===== config.mk =====
export PLATFORM = ihp-sg13g2
export DESIGN_NAME = sqrt_check
export DESIGN_NICKNAME = d
export VERILOG_FILES = /design/src/rtl/sqrt_pkg.sv /design/src/rtl/sqrt_check_step.sv /design/src/rtl/sqrt_check.sv
export SDC_FILE = /design/constraint.sdc
export NUM_CORES = 1
export LEC_CHECK = 0
export ABC_AREA = 1
export BUFFER_PORTS_ARGS = -buffer_cell sg13g2_buf_2
export CORE_ASPECT_RATIO = 1.25
export CORE_UTILIZATION = 50
export DETAILED_ROUTE_END_ITERATION = 8
export GPL_TIMING_DRIVEN = 0
export PLACE_DENSITY = 0.69
export SYNTH_ARGS = -nofsm -noshare
export SYNTH_HDL_FRONTEND = slang
export SYNTH_SLANG_ARGS = --single-unit

===== constraint.sdc =====
create_clock -name clk_i -period 4.5 [get_ports clk_i]
set_clock_uncertainty 0.1 [all_clocks]
set_input_delay 0.225 -clock clk_i [delete_from_list [all_inputs] [get_ports clk_i]]
set_output_delay 0.225 -clock clk_i [all_outputs]
set_load 0.02 [all_outputs]

===== src/rtl/sqrt_pkg.sv =====
// Shared definitions for the sqrt unit family: FSM state encoding and the
// legal-parameter check used at elaboration.
package sqrt_pkg;

  typedef enum logic [1:0] {
    IDLE  = 2'b00,
    MUL   = 2'b01,
    CHECK = 2'b10
  } sqchk_state_t;

  // Digits per cycle must be a supported radix and must tile the operand.
  function automatic bit bpc_legal(input int width, input int bpc);
    return ((bpc == 1) || (bpc == 2) || (bpc == 4)) && ((width % bpc) == 0);
  endfunction

endpackage


===== src/rtl/sqrt_check_step.sv =====
// One shift-add step: multiplies the shifted multiplicand by a BPC-bit digit
// of the multiplier, producing a 2*WIDTH partial product.
module sqrt_check_step #(
  parameter int WIDTH = 32,
  parameter int BPC   = 1
) (
  input  logic [2*WIDTH-1:0] mcand,
  input  logic [BPC-1:0]     digit,
  output logic [2*WIDTH-1:0] pp
);

  // Sum of mcand shifted by each set digit bit; upper bits shifted out are
  // always zero because the digit only has bits where r does.
  always_comb begin
    pp = {(2*WIDTH){1'b0}};
    for (int i = 0; i < BPC; i++) begin
      if (digit[i]) begin
        pp = pp + (mcand << i);
      end else begin
        pp = pp;
      end
    end
  end

endmodule


===== src/rtl/sqrt_check.sv =====
// Multi-cycle squarer that verifies a candidate root: computes r*r by
// iterative shift-add and flags whether r == floor(sqrt(a)).
module sqrt_check
  import sqrt_pkg::*;
#(
  parameter int WIDTH = 32,
  parameter int BPC   = 1
) (
  input  logic               clk_i,
  input  logic               rst_ni,
  input  logic               start_i,
  input  logic [WIDTH-1:0]   a_i,
  input  logic [WIDTH-1:0]   r_i,
  output logic               valid_o,
  output logic               busy_o,
  output logic [2*WIDTH-1:0] square_o,
  output logic               ok_o
);

  localparam int W2 = 2 * WIDTH;

  if (!bpc_legal(WIDTH, BPC)) begin : g_bad_bpc
    $error("sqrt_check: BPC must be 1, 2 or 4 and divide WIDTH");
  end

  sqchk_state_t   state_r, state_s;
  logic [WIDTH-1:0] a_r, a_s;
  logic [WIDTH-1:0] r_r, r_s;
  logic [W2-1:0]    mcand_r, mcand_s;
  logic [WIDTH-1:0] mplier_r, mplier_s;
  logic [W2-1:0]    acc_r, acc_s;
  logic             ok_r, ok_s;
  logic             valid_r, valid_s;
  logic             busy_r, busy_s;

  logic [W2-1:0]    pp_s;
  logic [W2:0]      acc_ext_s;
  logic [W2:0]      a_ext_s;
  logic [W2:0]      upper_s;

  sqrt_check_step #(
    .WIDTH (WIDTH),
    .BPC   (BPC)
  ) u_step (
    .mcand (mcand_r),
    .digit (mplier_r[BPC-1:0]),
    .pp    (pp_s)
  );

  // Upper bound (r+1)^2 = acc + 2r + 1 needs one extra bit for r = 2^W-1.
  assign acc_ext_s = {1'b0, acc_r};
  assign a_ext_s   = {{(WIDTH+1){1'b0}}, a_r};
  assign upper_s   = acc_ext_s + {{WIDTH{1'b0}}, r_r, 1'b0} + {{W2{1'b0}}, 1'b1};

  // Next-state and datapath update.
  always_comb begin
    state_s  = state_r;
    a_s      = a_r;
    r_s      = r_r;
    mcand_s  = mcand_r;
    mplier_s = mplier_r;
    acc_s    = acc_r;
    ok_s     = ok_r;
    valid_s  = valid_r;
    case (state_r)
      IDLE: begin
        if (start_i) begin
          a_s      = a_i;
          r_s      = r_i;
          mcand_s  = {{WIDTH{1'b0}}, r_i};
          mplier_s = r_i;
          acc_s    = {W2{1'b0}};
          valid_s  = 1'b0;
          state_s  = MUL;
        end else begin
          state_s  = IDLE;
        end
      end
      MUL: begin
        if (mplier_r != {WIDTH{1'b0}}) begin
          acc_s    = acc_r + pp_s;
          mcand_s  = mcand_r << BPC;
          mplier_s = mplier_r >> BPC;
          state_s  = MUL;
        end else begin
          state_s  = CHECK;
        end
      end
      CHECK: begin
        ok_s    = (acc_ext_s <= a_ext_s) && (a_ext_s < upper_s);
        valid_s = 1'b1;
        state_s = IDLE;
      end
      default: begin
        state_s = IDLE;
      end
    endcase
    busy_s = (state_s != IDLE);
  end

  // State and datapath registers.
  always_ff @(posedge clk_i or negedge rst_ni) begin
    if (!rst_ni) begin
      state_r  <= IDLE;
      a_r      <= {WIDTH{1'b0}};
      r_r      <= {WIDTH{1'b0}};
      mcand_r  <= {W2{1'b0}};
      mplier_r <= {WIDTH{1'b0}};
      acc_r    <= {W2{1'b0}};
      ok_r     <= 1'b0;
      valid_r  <= 1'b0;
      busy_r   <= 1'b0;
    end else begin
      state_r  <= state_s;
      a_r      <= a_s;
      r_r      <= r_s;
      mcand_r  <= mcand_s;
      mplier_r <= mplier_s;
      acc_r    <= acc_s;
      ok_r     <= ok_s;
      valid_r  <= valid_s;
      busy_r   <= busy_s;
    end
  end

  assign valid_o  = valid_r;
  assign busy_o   = busy_r;
  assign square_o = acc_r;
  assign ok_o     = ok_r;

endmodule


==> results of run 1 <==
## repair_timing
item                                    in CTS  in global routing
hold buffers                                30                  0
resized for setup                            4                 10
endpoints found under the hold margin       30                  0
endpoints found under the setup margin      22                108
gates cloned                                 0                  0
pin swaps                                    0                  0
## worst min path at each step
stage | startpoint | end | slack [ps] | cells past startpoint
final | a_i[1] | a_r[1]$_DFFE_PN0P_ | 40 | 3
after global routing | a_i[1] | a_r[1]$_DFFE_PN0P_ | 20 | 3
after CTS | a_i[1] | a_r[1]$_DFFE_PN0P_ | 10 | 3
after detailed placement | mcand_r[32]$_DFFE_PN0P_ | mcand_r[32]$_DFFE_PN0P_ | 180 | 2
after global placement | mcand_r[56]$_DFFE_PN0P_ | mcand_r[56]$_DFFE_PN0P_ | 180 | 2
after floorplan | state_r[1]$_DFF_PN0_ | busy_o$_DFF_PN0_ | 150 | 1
## per-stage QoR
step | setup WS [ps] | TNS, ps | instance area, µm² | hold slack, ps | power (mW)
after global routing | 16.5 | 0 | 33400 | 18.8 | 11.6
after floorplan | 1290 | 0 | 29200 | 153 | 7.65
after CTS | 4.68 | 0 | 33400 | 11.0 | 10.8
after global placement | 739 | 0 | 30400 | 179 | 8.82
after detailed placement | -210 | -1610 | 31200 | 184 | 8.96
final | 370 | 0 | 33400 | 41.4 | 10.9
## sequential cells by signal, summed over array words and instances, names as in the netlist
register / flops
mplier_r: 32
square_o: 64
mcand_r: 64
valid_o: 1
a_r: 32
state_r: 2
r_r: 32
busy_o: 1
ok_o: 1
## cells in the final DEF, fill, tap and decap left out, types with 11 or more instances in the layout
cell	count
buf_1	204
nand3b_1	15
nor2b_1	17
nand2_2	91
buf_8	24
nand4_1	14
inv_2	12
xnor2_1	70
nand2_1	482
dlygate4sd3_1	30
a22oi_1	31
nor3_1	69
nand2b_1	24
nand3_1	138
a21oi_1	148
buf_16	33
and2_1	13
dfrbpq_1	229
o21ai_1	222
xor2_1	17
inv_1	338
buf_2	148
nor2_1	227
nand2b_2	11
nor4_1	29
## final cells by class
type                    count  area (µm²)  share of cell area, %
flip-flops and latches    229       11200                   33.6
inverters                 350        1930                   5.77
repair buffers            270        2510                   7.52
clock buffers              42        1690                   5.05
plain buffers             134        1280                   3.83
multi-input cells        1655       14800                   44.2
## layer usage
metal   vias up  GRT usage (%)  share of wire [%]
Metal5        -              0              0.034
Metal4        2          0.316                5.2
Metal3      570           17.7                 41
Metal2     7634           30.8                 54
Metal1     8376              -                  -
## worst min-delay path, cell delays in order
cell and delay [ps]:
buf_2 70, nand2_1 50, o21ai_1 40
## cell families after synthesis
| family | count (synthesis) |
|---|---|
| AOI/OAI and AO/OA | 417 |
| buffers and inverters | 484 |
| muxes | 1 |
| and+or+nand+nor | 1150 |
| DFF | 229 |
| xor gates and xnor gates | 87 |
## power breakdown
part / internal (mW) / switching (mW)
Sequential: 3.90 / 0.365
Clock: 1.19 / 0.641
Combinational: 1.79 / 2.99
Total: 6.88 / 3.99
==> flow_summary_export.csv, run 1 <==
group,metric,value,unit
run_status,status,"completed",
detailed_routing,wl_metal4,3650,µm
place,numPortBuffers,133,
cts,path_clk_slew,30,ps
critical_path,required,4550,ps
synthesis,synth.distinct_cells,34,
critical_path,endpoint,"mcand_r[33]$_DFFE_PN0P_",
floorplanning,start_util,50.5,%
synthesis,syn_nets,2435,
cts,clock_latency,300,ps
finish,post-route-util,57.7,%
critical_path,cp-start-kind,"register",
run,max_cap_viol_count,0,
cts,clk_path_buf_depth,3,
floorplanning,dieWidth,251,µm
critical_path,path_delay_family,"buffers and inverters",
synthesis,netlist_area,0.0292,mm²
detailed_routing,routed_wl,70500,µm
global_route,grt_pass1_wl,107000,µm
detailed_routing,drtAntennaViolNets,0,
floorplanning,die_area,0.0766,mm²
detailed_routing,wl_metal2,37800,µm
global_route,antenna_found_initial,0,
synthesis,yosys-top-cells-count,"nand2_1, inv_1, dfrbpq_1",
synthesis,synthMuxAreaShare,0.0622,%
floorplanning,die_y,305,µm
finish,area_delta_synth_final,14.4,%
global_route,grtUsageTotal,11.9,%
timing,rsz0062_at_grt,"no",
critical_path,cp-startpoint,"mplier_r[0]$_DFFE_PN0P_",
detailed_routing,detail_route.first_pass.iterations,5,
synthesis,postSynthCellCount,2368,
global_route,gr-total-overflow,0,
detailed_routing,vias,16600,
synthesis,synth_top_area_share,38.4,%
timing,drv_slew,0,
power_and_ir_drop,power.leakage,1690,nW
synthesis,avgSynthCellArea,12.3,µm²
place,post-place-cells,2608,
critical_path,crit_path_max_fanout,8,
finish,drive_gt1_share,12.7,%
cts,htree_num_levels,3,
cts,numCtsBuffers,38,
critical_path,slowest_delay,220,ps
cts,cts_root_buffer,"buf_8",
critical_path,ff2ff_path_depth,26,
finish,fin_cells,2680,
critical_path,worstSetupPathDepth,26,
finish,nets,2745,
place,place_hpwl,57700,µm
timing,worstMarginPinSlew,579,ps
synthesis,yosysSeqAreaShare,38.4,%
critical_path,cp_common_cell,"buf_1",
synthesis,synth_compound_area_share,13.4,%
critical_path,r2r-end,"mcand_r[33]$_DFFE_PN0P_",
timing,fmax,0.242,GHz
cts,clkSinkCount,229,
synthesis,synth-simple-area-share,32.8,%
synthesis,yosysMostFrequentCell,"nand2_1",
detailed_routing,drt_iter0_drc,1086,
finish,fillers,3350,
critical_path,worst-path-buf-inv,19,
detailed_routing,drc_errors,0,
critical_path,r2r_setup_slack,370,ps
detailed_routing,dr_wl_metal3,29100,µm
global_route,grt_pass1_vias,16000,
floorplanning,rows,71,
critical_path,end_kind,"register",
power_and_ir_drop,ir_drop,12.4,mV
floorplanning,ioPinCount,134,
global_route,grt_max_degree,9,
timing,period_share,91.8,%
synthesis,yosys.area_share.xor_xnor,4.33,%
synthesis,synth_top_cell_by_area,"dfrbpq_1",
synthesis,yosysWarnings,1,
floorplanning,nWellTaps,0,
detailed_routing,wl_per_cell,26.3,µm
critical_path,crit_type,"reg2reg",
synthesis,synth_comb_area_leader,"simple AND/OR/NAND/NOR gates",
cts,cts_tree,"built",
synthesis,ys.flop_type,"dfrbpq_1",
timing,setup_viol,0,
critical_path,r2r-start,"mplier_r[0]$_DFFE_PN0P_",
timing,maxSlewHeadroom,76.9,%
timing,drv_fanout,0,
power_and_ir_drop,cellPowerDensity,326,mW/mm²
synthesis,yosys-top-cells-area,"dfrbpq_1, nand2_1, o21ai_1",
floorplanning,core,0.0578,mm²
hold_path,hold_path.class,"in2reg",
critical_path,critPathSlowestCell,"buf_1",
synthesis,synth-seq-cells,229,
cts,postCtsSetupRepairBufs,0,
detailed_routing,vias_per_cell,6.19,
critical_path,arrival,4180,ps
place,gpl.final_weighted_congestion,0.510,
timing,period_needed,4130,ps
timing,hold_violations,0,
finish,antenna_cells,0,
No activity file was read; power rests on OpenSTA's default activity.
==> run 2: changes to the inputs <==
Settings changed: BUFFER_PORTS_ARGS -buffer_cell sg13g2_buf_2 to -buffer_cell sg13g2_buf_1, PLACE_DENSITY 0.69 to 0.72.
Clock period 4.5 ns to 3.7 ns, I/O delays scaled along.
==> run 2 against run 1 <==
The run now ends with setup timing unresolved. Combinational power up 27%. Register-to-register slack got worse by 370 ps. Wire length increased by 2.6%. Cell count increased by 3.6%. Highest routed layer is now Metal4. Critical path depth up 14. Global-route usage grew 0.23 points. Flip-flop and latch count did not move. Hold slack worse by 13 ps. Critical path type unchanged.
==> flow_summary_export.csv, run 2 (synthesized netlist as in run 1, its figures left out) <==
group,metric,value,unit
power_and_ir_drop,switching_share,37.2,%
critical_path,cp_common_cell,"nand2_2",
timing,setup_viol,1,
critical_path,cp-startpoint,"square_o[1]$_DFFE_PN0P_",
cts,cts_root_buffer,"buf_8",
finish,final_cell_area,0.0342,mm²
detailed_routing,vias_per_cell,6.22,
timing,setup_slack,-0.983,ps
timing,period_share,100,%
place,numPortBuffers,133,
critical_path,end_kind,"register",
power_and_ir_drop,switching_power,5.01,mW
critical_path,arrival,3780,ps
detailed_routing,detail_route.first_pass.iterations,5,
place,place_hpwl,57500,µm
power_and_ir_drop,ir_drop,12.3,mV
cts,numCtsBuffers,38,
run,max_cap_viol_count,0,
floorplanning,core,0.0578,mm²
timing,worstMarginPinSlew,566,ps
cts,htree_num_levels,3,
global_route,antenna_found_initial,0,
timing,fmax,0.270,GHz
detailed_routing,drc_errors,0,
timing,tns,-0.983,ps
run_status,violations,"setup timing",
finish,drive_gt1_share,9.87,%
timing,rsz0062_at_grt,"yes",
hold_path,hold_path.class,"in2reg",
detailed_routing,drtAntennaViolNets,0,
critical_path,critPathSlowestCell,"dfrbpq_2",
finish,most-common-layout-cells,"nand2_1, buf_1, inv_1",
critical_path,crit_type,"reg2reg",
critical_path,r2r-start,"square_o[1]$_DFFE_PN0P_",
global_route,grt_max_degree,9,
power_and_ir_drop,power.leakage,1660,nW
place,gpl.final_weighted_congestion,0.508,
run_status,status,"finished, violations left",
hold_path,min_to,"r_r[15]$_DFFE_PN0P_",
cts,clkSinkCount,229,
critical_path,crit_path_max_fanout,8,
cts,path_clk_slew,30,ps
finish,post-route-util,59.2,%
critical_path,slowest_delay,200,ps
timing,drv_slew,0,
detailed_routing,wl_metal2,37700,µm
detailed_routing,dr_wl_metal3,29800,µm
cts,clock_latency,300,ps
critical_path,ff2ff_path_depth,40,
power_and_ir_drop,cellPowerDensity,394,mW/mm²
floorplanning,ioPinCount,134,
power_and_ir_drop,p_int,8.46,mW
global_route,gr-total-overflow,0,
detailed_routing,routed_wl,72300,µm
critical_path,cp-start-kind,"register",
timing,drv_fanout,0,
hold_path,worstHoldPathCells,3,
critical_path,r2r_setup_slack,-1,ps
detailed_routing,topRoutingLayerUsed,"Metal4",
finish,fillers,3252,
timing,hold_violations,0,
cts,cts_tree,"built",
hold_path,hp-start,"r_i[15]",
power_and_ir_drop,power_frac_comb,45.0,%
finish,final_common_cell,"nand2_1",
global_route,grt_pass1_vias,16300,
floorplanning,dieWidth,251,µm
detailed_routing,drt_iter0_drc,1279,
floorplanning,start_util,50.5,%
detailed_routing,wl_metal4,4870,µm
floorplanning,nWellTaps,0,
floorplanning,die_y,305,µm
power_and_ir_drop,power.share.sequential,38.4,%
timing,maxSlewHeadroom,77.4,%
timing,period_needed,3700,ps
floorplanning,rows,71,
power_and_ir_drop,clkPwrFrac,16.6,%
finish,antenna_cells,0,
finish,nets,2841,
detailed_routing,wl_per_cell,26.1,µm
place,pre_cts_ws,-964,ps
detailed_routing,vias,17300,
global_route,grtUsageTotal,12.1,%
global_route,grt_pass1_wl,110000,µm
critical_path,r2r-end,"ok_o$_DFFE_PN0P_",
finish,area_delta_synth_final,17.2,%
cts,clk_path_buf_depth,3,
place,post_dp_cell_area,0.0309,mm²
floorplanning,die_area,0.0766,mm²
critical_path,required,3780,ps
==> run 2: changes by cell type in the layout (fill, tap and decap cells not counted), moves of 3 or more <==
| cell | change |
|---|---|
| nand2_2 | +32 |
| dfrbpq_1 | -3 |
| buf_2 | -117 |
| dfrbpq_2 | +3 |
| dlygate4sd3_1 | +3 |
| buf_8 | +6 |
| buf_1 | +201 |
| nand2_1 | -32 |
==> run 2: power by group through the flow <==
stage	logic, mW	registers [mW]	clock network (mW)
4_1_cts	5.75	5.18	2.24
2_1_floorplan	4.03	5.27	0
3_5_place_dp	5.64	5.20	0
3_3_place_gp	5.43	5.25	0
6_report	6.06	5.18	2.24
5_1_grt	6.69	5.27	2.33
==> run 2: critical path, delay by kind of cell, from the launching register on <==
family / cells / cell delay [ps]
AOI/OAI and AO/OA: 3 / 400
xor gates and xnor gates: 2 / 230
buffers and inverters: 2 / 200
DFF: 1 / 200
and+or+nand+nor: 33 / 2430
==> run 2: final cells by class <==
type | instances | area (µm²) | share of cell area, %
multi-input combinational | 1655 | 14900 | 43.6
sequential | 229 | 11200 | 32.8
timing repair buffer | 366 | 3160 | 9.24
inverter | 350 | 1930 | 5.64
clock buffer | 42 | 1690 | 4.93
buffer | 134 | 1290 | 3.77
==> run 2: how the worst max path moves through the flow <==
stage | cells past startpoint | slack, ps | to
global route | 41 | -280 | ok_o$_DFFE_PN0P_
CTS | 40 | 5 | ok_o$_DFFE_PN0P_
floorplan | 40 | 490 | ok_o$_DFFE_PN0P_
global placement | 1 | -2410 | square_o[57]$_DFFE_PN0P_
finish | 40 | -1 | ok_o$_DFFE_PN0P_
detailed placement | 26 | -960 | mcand_r[56]$_DFFE_PN0P_
==> run 2: timing repair <==
action,in CTS,in global routing
hold endpoints to repair,32,1
gates resized for setup,27,71
pin swaps,7,29
hold buffers,32,1
setup endpoints to repair,162,154
setup buffers,54,47
==> run 2: stage by stage <==
step	hold WS, ps	cells	total power, mW
finish	28.2	2776	13.5
global route	3.74	2776	14.3
CTS	0.530	2736	13.2
detailed placement	180	2608	10.8
global placement	172	2501	10.7
floorplan	153	2368	9.30
==> run 2: routing by layer <==
| metal | vias up | global-route usage (%) |
|---|---|---|
| Metal3 | 705 | 17.8 |
| Metal5 | - | 0 |
| Metal2 | 8013 | 31.3 |
| Metal1 | 8544 | - |
| Metal4 | 0 | 0.727 |
==> run 3: changes to the inputs <==
Settings changed: ABC_CLOCK_PERIOD_IN_PS set to 3700, BUFFER_PORTS_ARGS -buffer_cell sg13g2_buf_1 to -buffer_cell sg13g2_buf_2, CORE_ASPECT_RATIO 1.25 to 0.75.
==> run 3 against run 2 <==
The run still ends with setup timing unresolved. Global-route usage grew 0.67 points. Flip-flop and latch count is the same. Wire length grew 5.4%. Count of clock-buffer cells in the layout is the same. Register-to-register slack lost 50 ps. Setup slack lost 46 ps. Sequential share of layout area shrank 0.74 points. First-iteration DRC count shrank 5.4%. Maximum frequency shrank 1.2%. Hold slack gained 1.7 ps. Non-clock buffer count grew 54. Largest power group unchanged.
==> flow_summary_export.csv, run 3 (synthesized netlist as in run 1, its figures left out) <==
group,metric,value,unit
run_status,status,"finished, violations left",
finish,nets,2895,
finish,fillers,3092,
detailed_routing,vias,17200,
detailed_routing,drt_iter0_drc,1210,
finish,post-route-util,61.6,%
timing,period_share,101,%
cts,htree_num_levels,3,
floorplanning,dieWidth,314,µm
power_and_ir_drop,ir_drop,7.66,mV
critical_path,cp-startpoint,"square_o[1]$_DFFE_PN0P_",
global_route,grtUsageTotal,12.8,%
detailed_routing,wl_per_cell,26.9,µm
finish,antenna_cells,0,
timing,setup_slack,-47.3,ps
critical_path,slowest_delay,230,ps
critical_path,arrival,3790,ps
detailed_routing,drc_errors,0,
timing,drv_fanout,0,
timing,drv_slew,0,
cts,numCtsBuffers,38,
critical_path,critPathSlowestCell,"o21ai_1",
cts,clkSinkCount,229,
cts,clock_latency,260,ps
finish,multi_input_area,0.0150,mm²
floorplanning,nWellTaps,0,
finish,area_delta_synth_final,19.9,%
critical_path,crit_type,"reg2reg",
timing,hold_ws,29.8,ps
timing,period_needed,3750,ps
place,gpl.final_weighted_congestion,0.489,
detailed_routing,topRoutingLayerUsed,"Metal5",
run_status,violations,"setup timing",
critical_path,cp_common_cell,"nand2_2",
floorplanning,die_area,0.0767,mm²
floorplanning,die_y,244,µm
critical_path,crit_path_max_fanout,6,
finish,most-common-layout-cells,"nand2_1, inv_1, buf_1",
power_and_ir_drop,total_power,14.0,mW
power_and_ir_drop,cellPowerDensity,399,mW/mm²
power_and_ir_drop,power.leakage,1570,nW
floorplanning,start_util,51.4,%
floorplanning,core,0.0568,mm²
global_route,grt_max_degree,9,
place,post-place-cells,2608,
detailed_routing,detail_route.first_pass.iterations,4,
timing,setup_viol,1,
detailed_routing,wl_metal2,34800,µm
detailed_routing,wl_metal4,4470,µm
place,post_dp_cell_area,0.0312,mm²
finish,final_common_cell,"nand2_1",
cts,path_clk_slew,20,ps
detailed_routing,routed_wl,76200,µm
timing,fmax,0.267,GHz
place,numPortBuffers,133,
floorplanning,ioPinCount,134,
timing,maxSlewHeadroom,77.3,%
critical_path,required,3740,ps
finish,fin_cells,2830,
critical_path,cp-start-kind,"register",
timing,rsz0062_at_grt,"yes",
timing,worstMarginPinSlew,570,ps
finish,drive_gt1_share,14.8,%
hold_path,hp-start,"a_i[0]",
global_route,grt_pass1_vias,17000,
finish,final_cell_area,0.0350,mm²
floorplanning,rows,54,
finish,register_area,0.0112,mm²
critical_path,r2r-start,"square_o[1]$_DFFE_PN0P_",
timing,tns,-47.3,ps
run,max_cap_viol_count,0,
detailed_routing,vias_per_cell,6.09,
cts,cts_root_buffer,"buf_16",
detailed_routing,drtAntennaViolNets,0,
critical_path,end_kind,"register",
detailed_routing,dr_wl_metal3,36800,µm
global_route,antenna_found_initial,1,
place,pre_cts_ws,-747,ps
cts,cts_tree,"built",
place,place_hpwl,59100,µm
timing,hold_violations,0,
cts,clk_path_buf_depth,3,
global_route,grt_pass1_wl,115000,µm
hold_path,hold_path.class,"in2reg",
global_route,gr-total-overflow,0,
-- run 3: cell types whose count changed in the layout (fill, tap and decap cells not counted), moves of 2 or more --
cell	before	now
buf_1	405	329
buf_16	34	43
buf_2	31	166
buf_4	9	12
buf_8	30	16
dlygate4sd3_1	33	30
nand2_1	450	439
nand2_2	123	134
nor2b_1	17	15
nor2b_2	1	3
-- run 3: worst paths after layout --
| check | to | slack [ps] | cells after the start |
|---|---|---|---|
| worst max-delay path | ok_o$_DFFE_PN0P_ | -50 | 41 |
| worst min-delay path | a_r[0]$_DFFE_PN0P_ | 30 | 3 |
| worst max register to register | ok_o$_DFFE_PN0P_ | -50 | 41 |
| worst min register to register | valid_o$_DFFE_PN0P_ | 190 | 2 |
| max in group asynchronous | square_o[14]$_DFFE_PN0P_ | 2200 | 6 |
| min in group asynchronous | a_r[9]$_DFFE_PN0P_ | 470 | 3 |
-- run 3: area by class of cell --
cell class	instances	area share, %
timing repair buffer	421	10.7
clock buffer	42	5.38
inverter	350	5.51
buffer	133	3.62
multi-input combinational	1655	42.7
sequential	229	32.1
-- run 3: layer usage --
metal,global-route usage (%),up-vias
Metal4,0.504,12
Metal3,22.6,730
Metal2,28.7,7874
Metal5,0,-
Metal1,-,8629
-- run 3: worst max-delay path: cells and delay by family (launching register included) --
kind | cells | cell delay (ps)
XOR/XNOR | 1 | 130
AND/OR/NAND/NOR | 34 | 2500
AO/OA/AOI/OAI | 3 | 520
buffers and inverters | 3 | 180
flip-flops | 1 | 200
-- run 3: what timing repair did --
action,in CTS,in global routing
resized for setup,33,71
endpoints found under the hold margin,30,0
setup endpoints to repair,161,155
hold buffers,30,0
pin swaps,15,36
setup buffers,117,60
-- run 3: report_power, final --
| part | switching (mW) | internal (mW) |
|---|---|---|
| logic | 3.95 | 2.37 |
| clock network | 0.818 | 1.63 |
| registers | 0.442 | 4.75 |
| total | 5.21 | 8.75 |
